<file path="config.mk">
export PLATFORM = asap7
export DESIGN_NAME = mem_host_port
export DESIGN_NICKNAME = d
export VERILOG_FILES = /design/src/rtl/cpu_pkg.sv /design/src/rtl/host_cycle_counter.sv /design/src/rtl/mem_host_port.sv
export SDC_FILE = /design/constraint.sdc
export NUM_CORES = 1
export LEC_CHECK = 0
export BUFFER_PORTS_ARGS = -buffer_cell BUFx2_ASAP7_75t_R
export CAP_MARGIN = 20
export CORE_MARGIN = 1
export CORE_UTILIZATION = 57
export CORNER = WC
export DETAILED_ROUTE_END_ITERATION = 10
export PLACE_DENSITY = 0.9
export SYNTH_ARGS = -nofsm -noshare
export SYNTH_HDL_FRONTEND = slang
export SYNTH_HIERARCHICAL = 1
export SYNTH_MINIMUM_KEEP_SIZE = 0
export SYNTH_SLANG_ARGS = --single-unit
</file>
<file path="constraint.sdc">
# times in ps, capacitances in fF
create_clock -name clk -period 1020 [get_ports clk]
set_clock_uncertainty 10 [all_clocks]
set_input_delay 204 -clock clk [delete_from_list [all_inputs] [get_ports clk]]
set_output_delay 204 -clock clk [all_outputs]
set_load 5 [all_outputs]
</file>
<file path="src/rtl/cpu_pkg.sv">
// Shared CPU-side definitions: data_ram geometry, host port session states
// and the default run-cycle limit.
package cpu_pkg;

  localparam int          CPU_ADDR_W         = 8;
  localparam int          CPU_DATA_W         = 8;
  localparam logic [15:0] DEFAULT_MAX_CYCLES = 16'hFFFF;

  typedef enum logic [2:0] {
    IDLE,
    LOAD,
    KICK,
    RUN,
    DUMP_RD,
    DUMP_OUT,
    DONE
  } host_state_t;

endpackage

</file>
<file path="src/rtl/host_cycle_counter.sv">
// Saturating up-counter with synchronous clear; at_limit flags the count
// sitting at LIMIT so the owner can stop or report a timeout.
module host_cycle_counter #(
  parameter int           W     = 16,
  parameter logic [W-1:0] LIMIT = '1
) (
  input  logic         clk,
  input  logic         rst,
  input  logic         clear,
  input  logic         enable,
  output logic [W-1:0] count,
  output logic         at_limit
);

  assign at_limit = (count == LIMIT);

  always_ff @(posedge clk) begin
    if (rst || clear) begin
      count <= '0;
    end else if (enable && !at_limit) begin
      count <= count + W'(1);
    end
  end

endmodule

</file>
<file path="src/rtl/mem_host_port.sv">
// Host-side loader/runner/dumper for the CPU's data_ram: streams an image in,
// kicks the core, times the run, then streams a window of memory back out.
module mem_host_port
  import cpu_pkg::*;
#(
  parameter int          ADDR_W     = CPU_ADDR_W,
  parameter int          DATA_W     = CPU_DATA_W,
  parameter logic [15:0] MAX_CYCLES = DEFAULT_MAX_CYCLES,
  parameter int          KICK_LEN   = 2
) (
  input  logic              clk,
  input  logic              start,
  input  logic              go,
  input  logic [ADDR_W-1:0] load_base,
  input  logic [ADDR_W:0]   load_len,
  input  logic [ADDR_W-1:0] dump_base,
  input  logic [ADDR_W:0]   dump_len,
  input  logic              s_valid,
  input  logic [DATA_W-1:0] s_data,
  output logic              s_ready,
  output logic              m_valid,
  output logic [DATA_W-1:0] m_data,
  input  logic              m_ready,
  output logic              cpu_start,
  input  logic              cpu_halt,
  output logic              mem_owner,
  output logic              mem_read,
  output logic              mem_write,
  output logic [ADDR_W-1:0] mem_addr,
  output logic [DATA_W-1:0] mem_din,
  input  logic [DATA_W-1:0] mem_dout,
  output logic [15:0]       cycles,
  output logic              busy,
  output logic              done,
  output logic              timeout
);

  localparam int KICK_W = (KICK_LEN > 1) ? $clog2(KICK_LEN) : 1;

  host_state_t       state, state_nxt;
  logic [ADDR_W-1:0] load_base_q, dump_base_q;
  logic [ADDR_W:0]   load_len_q, dump_len_q;
  logic [ADDR_W:0]   idx, idx_inc;
  logic [KICK_W-1:0] kick_cnt;
  logic [DATA_W-1:0] m_data_q;
  logic              fresh;
  logic              go_ok, load_hs, dump_hs, run_exit, at_limit;

  assign go_ok    = go && (state == IDLE || state == DONE);
  assign idx_inc  = idx + (ADDR_W+1)'(1);
  assign load_hs  = s_valid && s_ready;
  assign dump_hs  = (state == DUMP_OUT) && m_ready;
  assign run_exit = (state == RUN) && (cpu_halt || at_limit);

  // A write accepted in the same cycle as reset would land after the abort.
  assign s_ready   = (state == LOAD) && !start;
  assign mem_write = load_hs;
  assign mem_din   = load_hs ? s_data : '0;
  assign mem_read  = (state == DUMP_RD);
  assign m_valid   = (state == DUMP_OUT);
  assign cpu_start = (state != RUN);
  assign mem_owner = (state != RUN);
  assign busy      = (state != IDLE) && (state != DONE);
  assign done      = (state == DONE);

  // RAM data is live on mem_dout only in the first DUMP_OUT cycle; after that
  // the registered copy keeps m_data stable across backpressure.
  assign m_data = fresh ? mem_dout : m_data_q;

  always_comb begin
    mem_addr = '0;
    if (state == LOAD) begin
      mem_addr = load_base_q + idx[ADDR_W-1:0];
    end else if (state == DUMP_RD) begin
      mem_addr = dump_base_q + idx[ADDR_W-1:0];
    end
  end

  always_comb begin
    state_nxt = state;
    unique case (state)
      IDLE, DONE: if (go) state_nxt = (load_len == '0) ? KICK : LOAD;
      LOAD:       if (load_hs && idx_inc == load_len_q) state_nxt = KICK;
      KICK:       if (kick_cnt == KICK_W'(KICK_LEN - 1)) state_nxt = RUN;
      RUN:        if (cpu_halt || at_limit) state_nxt = (dump_len_q == '0) ? DONE : DUMP_RD;
      DUMP_RD:    state_nxt = DUMP_OUT;
      DUMP_OUT:   if (m_ready) state_nxt = (idx_inc == dump_len_q) ? DONE : DUMP_RD;
      default:    state_nxt = IDLE;
    endcase
  end

  always_ff @(posedge clk) begin
    if (start) begin
      state       <= IDLE;
      load_base_q <= '0;
      dump_base_q <= '0;
      load_len_q  <= '0;
      dump_len_q  <= '0;
      idx         <= '0;
      kick_cnt    <= '0;
      m_data_q    <= '0;
      fresh       <= 1'b0;
      timeout     <= 1'b0;
    end else begin
      state    <= state_nxt;
      fresh    <= (state == DUMP_RD);
      kick_cnt <= (state == KICK) ? kick_cnt + KICK_W'(1) : '0;
      if (fresh) m_data_q <= mem_dout;
      if (go_ok) begin
        load_base_q <= load_base;
        dump_base_q <= dump_base;
        load_len_q  <= load_len;
        dump_len_q  <= dump_len;
        idx         <= '0;
        timeout     <= 1'b0;
      end else if (run_exit) begin
        idx     <= '0;
        timeout <= !cpu_halt;
      end else if (load_hs || dump_hs) begin
        idx <= idx_inc;
      end
    end
  end

  // The halt cycle itself is not counted, and a halt beats the limit.
  host_cycle_counter #(
    .W     (16),
    .LIMIT (MAX_CYCLES)
  ) u_run_counter (
    .clk      (clk),
    .rst      (start),
    .clear    (go_ok),
    .enable   ((state == RUN) && !cpu_halt),
    .count    (cycles),
    .at_limit (at_limit)
  );

endmodule

</file>
==> results of run 1 <==
-- logic make-up after synthesis --
group	Yosys count	share of synthesized area (%)
fa+ha+maj	16	3.97
xor+xnor	37	8.82
simple gates	179	24.8
flops	73	31.5
buf+inv	131	12.5
compound gates	108	18.5
-- worst max-delay path: cells and delay by family (launching register included) --
kind	cells	cell delay (ps)
adders and majority gates	5	252
DFF	1	151
buffers and inverters	3	112
xor gates and xnor gates	2	111
AOI/OAI and AO/OA	1	46
-- worst paths after layout --
path                    start  slack, ps  depth (start not counted)             to
setup / recovery       idx[1]         39                         11    mem_addr[6]
hold / removal    m_data_q[4]         89                          2    m_data_q[4]
setup reg to reg     state[1]        339                          6  load_len_q[1]
hold reg to reg   m_data_q[4]         89                          2    m_data_q[4]
-- cell usage after synthesis, drive strengths merged (8+ instances only) --
cell and number:
AND2 23, AND3 27, AO21 19, BUF 75, DFFHQN 73, FA 8, INV 56, MAJ 8
NAND2 49, NOR2 14, OA211 43, OAI21 15, OR3 23, OR4 14, XNOR2 28, XOR2 9
-- state kept, by name, indices dropped and copies added (netlist names), 3 cells and up --
name and cells:
u_run_counter/count 16, dump_len_q 9, idx 9, load_len_q 9, dump_base_q 8, load_base_q 8, m_data_q 8, state 3
-- area by class of cell --
class / instances / area [sq um] / share of cell area (%)
clock buffers: 13 / 1.47 / 2.00
clock inverters: 3 / 0.248 / 0.337
inverters: 56 / 2.49 / 3.39
multi-input cells: 340 / 37.9 / 51.6
flip-flops and latches: 73 / 21.3 / 29.0
well taps: 80 / 2.33 / 3.18
repair buffers: 106 / 7.73 / 10.5
-- through the flow --
| step | worst slack [ps] | cell area (sq um) | power (mW) | hold WS (ps) | util, % |
|---|---|---|---|---|---|
| finish | 38.9 | 73.5 | 0.223 | 88.8 | 62.7 |
| global route | 8.30 | 73.5 | 0.230 | 91.8 | 62.7 |
| CTS | 36.4 | 73.5 | 0.223 | 89.1 | 62.7 |
| detailed placement | 145 | 71.7 | 0.181 | 88.5 | 61.2 |
| global placement | 159 | 71.7 | 0.179 | 84.8 | 61.2 |
| floorplan | 153 | 67.6 | 0.177 | 79.5 | - |
-- power groups by stage --
stage	logic [mW]	clock network (mW)	registers (mW)
after floorplan	0.0820	0	0.0947
after CTS	0.0827	0.0449	0.0957
after global placement	0.0812	0	0.0982
after global routing	0.0868	0.0469	0.0966
final	0.0830	0.0444	0.0957
after detailed placement	0.0823	0	0.0984
-- metal layers --
metal  vias up  wire length [um]
M7           -                 0
M4          69               133
M6           0                 0
M1        1884                 -
M3         317               672
M2        2533               485
M5           0                54
==> summary by stage, run 1 <==
Critical path
The slowest stage of the critical path is the DFFHQNx1_ASAP7_75t_R cell. The required time of the critical path is 806 ps. The most numerous cell type found on the critical path is FAx1_ASAP7_75t_R.

The critical path goes through INVx1 > FAx1 > MAJx2 > MAJx2 > INVx1 > FAx1 > FAx1 > XNOR2x2 > XNOR2x2 > AO32x1 > BUFx2. The delay of the slowest critical-path stage is 151 ps. For the worst setup path, the data arrival time is 767 ps.

The worst setup path is of the flip-flop to output pin kind. STA classifies the critical path startpoint as a flip-flop. The endpoint type of the worst setup path is an output pin. In this run the worst path has a maximum fanout of 12.

Clock tree
The source-to-sink clock delay at the later pin of the worst-skew pair is between 90 and 100 ps. The number of sinks driven by the clock tree is 73. The number of hold buffers added after CTS was 0. The cell at the root of the clock tree is BUFx4_ASAP7_75t_R. The number of buffers inserted by post-CTS setup repair is 0. Counting along the longest clock path gives a buffer depth of 2. TritonCTS built the clock tree. The clock transition at the register clock pins on the worst setup and hold paths after CTS is between 30 and 40 ps. Post-CTS repair changed the size of 0 cells. The count of H-tree levels built during CTS is 3. The number of CTS-inserted buffers is 9.

Yosys
The synthesized cell area is 67.6 sq um. After synthesis the netlist holds a flip-flop and latch count of 73. For this run, the number of Yosys warnings is 33. After synthesis, the netlist uses 42 different library cells. The cell type with the highest aggregate area in the netlist is DFFHQNx1_ASAP7_75t_R.

In the post-synthesis netlist, the biggest area contributors are DFFHQNx1_ASAP7_75t_R, OA211x2_ASAP7_75t_R, BUFx2_ASAP7_75t_R. The number of standard cells after synthesis is ~540. The prevailing post-synth register cell is DFFHQNx1_ASAP7_75t_R.

For this run, asynchronously set or reset flops after synthesis account for 0%. A synthesized cell averages between 0.1 and 0.15 sq um. The fraction of the yosys area taken by sequential cells is 31.5%. Synthesis produced a netlist with a net count of approximately 610.

The area share of the largest cell type after synthesis is about a third.

Worst hold path
The min-delay analysis places its worst path in the category flip-flop to flip-flop.

Global routing
The global-route wire length before repair is 2170 um. The M2 capacity usage during global routing is 21.8%. The largest net degree at the start of global routing is between 50 and 60. In the global route stage, M3 resource usage came out at 20.5%. The M4 track demand over resource in global routing is 2.91%. The total congestion overflow is 0. M2 is the most crowded layer. Across every metal layer, demand over resource in global routing totals approximately 10%. The via count of the first global-routing pass came to 4648.

Timing
The worst-margin pin slew is 237 ps. The timing-limited maximum frequency is 1020 MHz. The max-slew violation total from the final report came to 0.

Subtracting the final worst setup slack from the clock period gives between 900 and 1000 ps. The relative max-transition margin is roughly a quarter. The final period utilization is roughly 96%.

Setup repair after global routing left no endpoint under its margin. The number of failing hold endpoints at the final stage is 0. The count of final setup violators is 0. The final sum of negative setup slack is 0 ps.

Floorplanning
During I/O placement, the number of pins put on the boundary was about 110. The initial utilization of the core area, before any placement, comes to 57.7%. The die is roughly 13 um wide.

The die covers about 170 sq um. The core area is 117 sq um. The floorplan has 40 rows. The chip height is 12.9 um.

Route
The DRC violation total after the first TritonRoute iteration is 148. The number of remaining DRC errors is 0. The final route contains ~4800 vias. After detailed routing, the number of vias per cell comes to 7.16.

For this run, the detailed router's first-pass iteration total came to 4. The overall routed net length is 1350 um. After detailed routing, the average wire length per cell comes to between 2 and 2.5 um.

The remaining number of nets flagged by the antenna check after routing is 0.

Layout
Leaving out fill and tap cells, the most frequent cell in the layout is BUFx2_ASAP7_75t_R. In the layout the commonest cells are BUFx2_ASAP7_75t_R, DFFHQNx1_ASAP7_75t_R, INVx1_ASAP7_75t_R, NAND2x1_ASAP7_75t_R, OA211x2_ASAP7_75t_R. The number of antenna diodes in the final layout is 0. For this run, the number of standard cells in the final layout without fillers is 671. The signed area change from the synthesized netlist to the final layout is 8.65%.

The layout has a little over 600 filler cells. After the last flow step, the layout net total stands at 650. The fraction of final layout cells with drive strength greater than 1 is between 40% and 50%.

Placement
Summed over all nets, the half-perimeter wirelength after detailed placement is roughly 1000 um. The congestion estimate from routability-driven global placement came to 0.541. The number of instances in the placed design is 655. The count of buffers added on input and output ports is 104.

Power and ir drop
The leakage power total is 955 nW. IR analysis of the VDD net gives a maximum drop of 0.00161 V. For this design the total switching power over the nets is 0.0765 mW. The clock network accounts for 19.9% of the total power. The part of the total power dissipated in combinational logic is 37.2%. The power density over the cells is 3040 nW/um^2. The sequential share of power is 42.9%. Cell internal power was estimated by the tool at 0.146 mW. The share of total power consumed by net switching is 34.3%.

Job
The number of maximum-capacitance violations is 0.

Status
The run finished with clean final reports.
Power figures use the tool's default switching activity.
==> run 2, diff against run 1 <==
--- a/config.mk
+++ b/config.mk
@@ -5,15 +5,14 @@
 export SDC_FILE = /design/constraint.sdc
 export NUM_CORES = 1
 export LEC_CHECK = 0
+export ABC_CLOCK_PERIOD_IN_PS = 1020
 export BUFFER_PORTS_ARGS = -buffer_cell BUFx2_ASAP7_75t_R
 export CAP_MARGIN = 20
 export CORE_MARGIN = 1
-export CORE_UTILIZATION = 57
+export CORE_UTILIZATION = 56
 export CORNER = WC
 export DETAILED_ROUTE_END_ITERATION = 10
-export PLACE_DENSITY = 0.9
+export PLACE_DENSITY = 0.89
 export SYNTH_ARGS = -nofsm -noshare
 export SYNTH_HDL_FRONTEND = slang
-export SYNTH_HIERARCHICAL = 1
-export SYNTH_MINIMUM_KEEP_SIZE = 0
 export SYNTH_SLANG_ARGS = --single-unit
==> summary by stage, run 2 <==
Route
The number of optimization iterations in the first detailed-route pass is 4 (unchanged). The number of vias per cell after detailed routing is 7.09 (-0.89%). The total vias in the final route is 4583 (-4.6%). The number of remaining DRC errors is 0 (unchanged).

The remaining number of nets flagged by the antenna check after routing is 0 (unchanged). The overall routed net length is 1250 um (-7.5%). The final routed wire length divided by cell count came to 1.93 um (-3.9%). The DRC violation total after the first TritonRoute iteration is 89 (-40%).

Floorplanning
The standard-cell row count was 39 (-2.5%). The die area was 163 sq um (-1.6%). The number of top-level design ports was 105 (unchanged). The core area came to 113 sq um (-3.5%). The starting density of the core came to 57.6% (-0.10 points).

The chip height was 12.8 um (-0.81%). The die boundary width is 12.8 um (-0.81%).

Power and ir drop
The leakage power total came to 969 nW (+1.5%). The power density over the cells is 3410 nW/um^2 (+12%). The share of total power consumed by net switching is 33.1% (-1.2 points). The part of the total power dissipated in combinational logic is 37.0% (-0.2 points).

The net switching power of the design is 0.0817 mW (+6.8%). The internal power contribution was 0.164 mW (+13%). The power share of the clock group is 23.6% (+3.7 points). The sequential share of power came to 39.3% (-3.6 points). The maximum resistive drop on vdd is 0.00165 V (+2.4%).

Clock tree
The post-CTS resize count came to 0 (unchanged). The maximum root-to-sink buffer count was 2 (unchanged). The number of sinks driven by the clock tree is 73 (unchanged). The number of CTS-inserted buffers is 9 (unchanged).

The hold buffer count at cts is 0 (unchanged). The count of H-tree levels built during CTS is 3 (unchanged). The number of buffers inserted by post-CTS setup repair is 0 (unchanged). The cell at the root of the clock tree is BUFx4_ASAP7_75t_R. The source-to-sink clock delay at the later pin of the worst-skew pair came to 94 ps (about the same).

The clock transition at the register clock pins on the worst setup and hold paths after CTS is 39 ps (+3 ps). The clock tree from TritonCTS is done.

Critical path
The most frequent cell on the critical path is FAx1_ASAP7_75t_R. The delay of the slowest critical-path stage came to 141 ps (-10 ps). STA classifies the critical path startpoint as a flip-flop.

The largest fanout on the critical path is 10 (-2). The critical path's slowest cell is DFFHQNx1_ASAP7_75t_R. STA classifies the critical path endpoint as an output pin.

By startpoint and endpoint, the worst setup path is classified as flip-flop to output pin. The critical path goes through FAx1 > INVx1 > MAJx2 > MAJx2 > INVx1 > FAx1 > FAx1 > XNOR2x2 > XNOR2x2 > AO22x1 > BUFx2. The arrival time of data at the critical path endpoint came to 759 ps (-8 ps). The required time of the critical path is 806 ps (about the same).

Timing
The final period demand of the worst path is 973 ps (-8.31 ps). The final period utilization is 95.4% (-0.81 points). The final sum of negative setup slack is 0 ps (unchanged). The max-slew violation total from the final report is 0 (unchanged).

Setup repair after global routing left no endpoint under its margin. The worst-margin pin slew is 233 ps (-3.80 ps). The count of final setup violators is 0 (unchanged).

The timing-limited maximum frequency was 1030 MHz (+0.85%). The number of failing hold endpoints at the final stage is 0 (unchanged). The relative max-transition margin is 27.1% (+1.2 points).

Layout
The register with the most flip-flops in the final layout is u_run_counter.count. The flip-flop count of the largest register after layout is 16 (unchanged). The fraction of final layout cells with drive strength greater than 1 is 47.4% (+3.9 points).

The final core area utilization came to 64.0% (+1.3 points). The multi-input gate area in the final layout was 36.5 sq um (-3.6%). In the layout the commonest cells are BUFx2_ASAP7_75t_R, DFFHQNx1_ASAP7_75t_R, INVx1_ASAP7_75t_R, NAND2x1_ASAP7_75t_R, OA211x2_ASAP7_75t_R. The number of nets at the end of the flow is 627 (-3.5%). The count of inserted antenna diode cells is 0 (unchanged). The area growth from synthesis to layout is 11.1%. Leaving out fill and tap cells, the most frequent cell in the layout is BUFx2_ASAP7_75t_R. The sequential cell area is 21.3 sq um (unchanged).

The count of filler cells inserted in the layout is 550 (-9.7%).

Yosys
Yosys instantiated no cell more often than DFFHQNx1_ASAP7_75t_R. The biggest area contributor in the post-synthesis netlist is DFFHQNx1_ASAP7_75t_R. The flop and latch count out of synthesis was 73 (unchanged).

By area, the combinational part of the netlist is dominated by simple AND/OR/NAND/NOR gates. In the synthesized netlist, the cells that appear most often are DFFHQNx1_ASAP7_75t_R, BUFx2_ASAP7_75t_R, INVx1_ASAP7_75t_R, NAND2x1_ASAP7_75t_R, OA211x2_ASAP7_75t_R. In the synthesized netlist the dominant register cell turns out to be DFFHQNx1_ASAP7_75t_R. The synthesized-area fraction occupied by ao, oa, aoi and oai cells is 17.3% (-1.2 points). The area share of the largest cell type after synthesis was 32.7% (+1.2 points). The simple-gate share of the synthesized area is 22.8% (-2.0 points). The total of warnings raised by yosys is 1 (-97%).

After synthesis, the cell types taking the most area are DFFHQNx1_ASAP7_75t_R, XNOR2x2_ASAP7_75t_R, OA211x2_ASAP7_75t_R. The average footprint of a synthesized cell was 0.127 sq um (+2.4%). The xor/xnor share of the synthesized area is 11.9% (+3.0 points).

The distinct cell type count of the synthesized netlist is 34 (-19%). The async set-or-reset flop fraction in the synthesized netlist is 0% (unchanged). The number of standard cells after synthesis is 512 (-5.9%). The arithmetic-cell share of the synthesized area counting full adders, half adders and majority gates is 4.12% (+0.15 points). The number of nets in the synthesized netlist is 576 (-5.3%). The fraction of the yosys area taken by sequential cells was 32.7% (+1.2 points). The synthesized cell area came to 65.1 sq um (-3.6%).

Global routing
The overall track demand over capacity in global routing is 9.29% (-0.73 points). The via count of the first global-routing pass is 4337 (-6.7%). The global-route wire length before repair is 2000 um (-8.1%).

The largest net degree at the start of global routing is 50 (-2.0%). The total congestion overflow is 0 (unchanged).

Worst hold path
The path class of the tightest hold or removal check is flip-flop to flip-flop.

Placement
The quantity of I/O buffers inserted on ports is 104 (unchanged). The global placement routability congestion is 0.567 (+4.8%). The half-perimeter wire length after placement came to 951 um (-9.2%).

Status
The flow ran to the end, and the final reports show no timing, DRC or antenna violations.

Job
The number of maximum-capacitance violations is 0 (unchanged).
-- run 2: changes by cell type after synthesis, sizes merged, moves of 5 or more --
cell	before	now
AND2	23	34
AND3	27	18
AO22	0	6
BUF	75	67
INV	56	48
OR3	23	18
OR4	14	9
XNOR2	28	35
-- run 2: area by class of cell --
class / instances / share of cell area [%]
Tap cell: 78 / 3.14
Clock inverter: 3 / 0.403
Inverter: 48 / 2.94
Sequential cell: 73 / 29.4
Clock buffer: 13 / 2.86
Multi-Input combinational cell: 324 / 50.5
Timing Repair Buffer: 107 / 10.8
-- run 2: critical path, delay by kind of cell, from the launching register on --
family / cells / cell delay, ps
buffers and inverters: 3 / 97
adder cells (fa/ha/maj): 5 / 278
AO/OA/AOI/OAI: 1 / 39
XOR/XNOR: 2 / 109
flip-flops: 1 / 141
-- run 2: power by group through the flow --
| stage | combinational, mW | clock, mW | sequential [mW] |
|---|---|---|---|
| floorplan | 0.0914 | 0 | 0.0961 |
| global placement | 0.0894 | 0 | 0.0996 |
| detailed placement | 0.0907 | 0 | 0.0999 |
| CTS | 0.0911 | 0.0588 | 0.0970 |
| global route | 0.0952 | 0.0611 | 0.0979 |
| finish | 0.0914 | 0.0583 | 0.0971 |
-- run 2: cell families after synthesis --
family	Yosys count
DFF	73
and+or+nand+nor	163
AOI/OAI and AO/OA	97
adders and majority gates	16
xor gates and xnor gates	48
buffers and inverters	115
-- run 2: path summary, 6_finish.rpt --
path         startpoint             end  slack [ps]  cells after the start
min reg2reg    kick_cnt        kick_cnt          75                      1
min            kick_cnt        kick_cnt          75                      1
max              idx[1]     mem_addr[6]          47                     11
max reg2reg    state[2]  dump_base_q[1]         396                      5
-- run 2: per-stage QoR --
step | hold WS [ps] | worst slack (ps) | total power [mW] | area [sq um] | std cells
after floorplan | 70.6 | 175 | 0.187 | 65.1 | 512
after global routing | 78.0 | 14.3 | 0.254 | 72.4 | 646
after CTS | 75.0 | 44.7 | 0.247 | 72.4 | 646
final | 74.8 | 47.2 | 0.247 | 72.4 | 646
after global placement | 73.4 | 165 | 0.189 | 70.0 | 630
after detailed placement | 74.0 | 158 | 0.191 | 70.0 | 630
-- run 2: metal layers --
metal | global-route usage, % | routed length, um | vias up
M7 | 0 | 0 | -
M2 | 20.3 | 435 | 2426
M1 | - | - | 1765
M4 | 2.57 | 128 | 65
M5 | 3.99 | 63 | 0
M6 | 0 | 0 | 0
M3 | 18.7 | 616 | 327
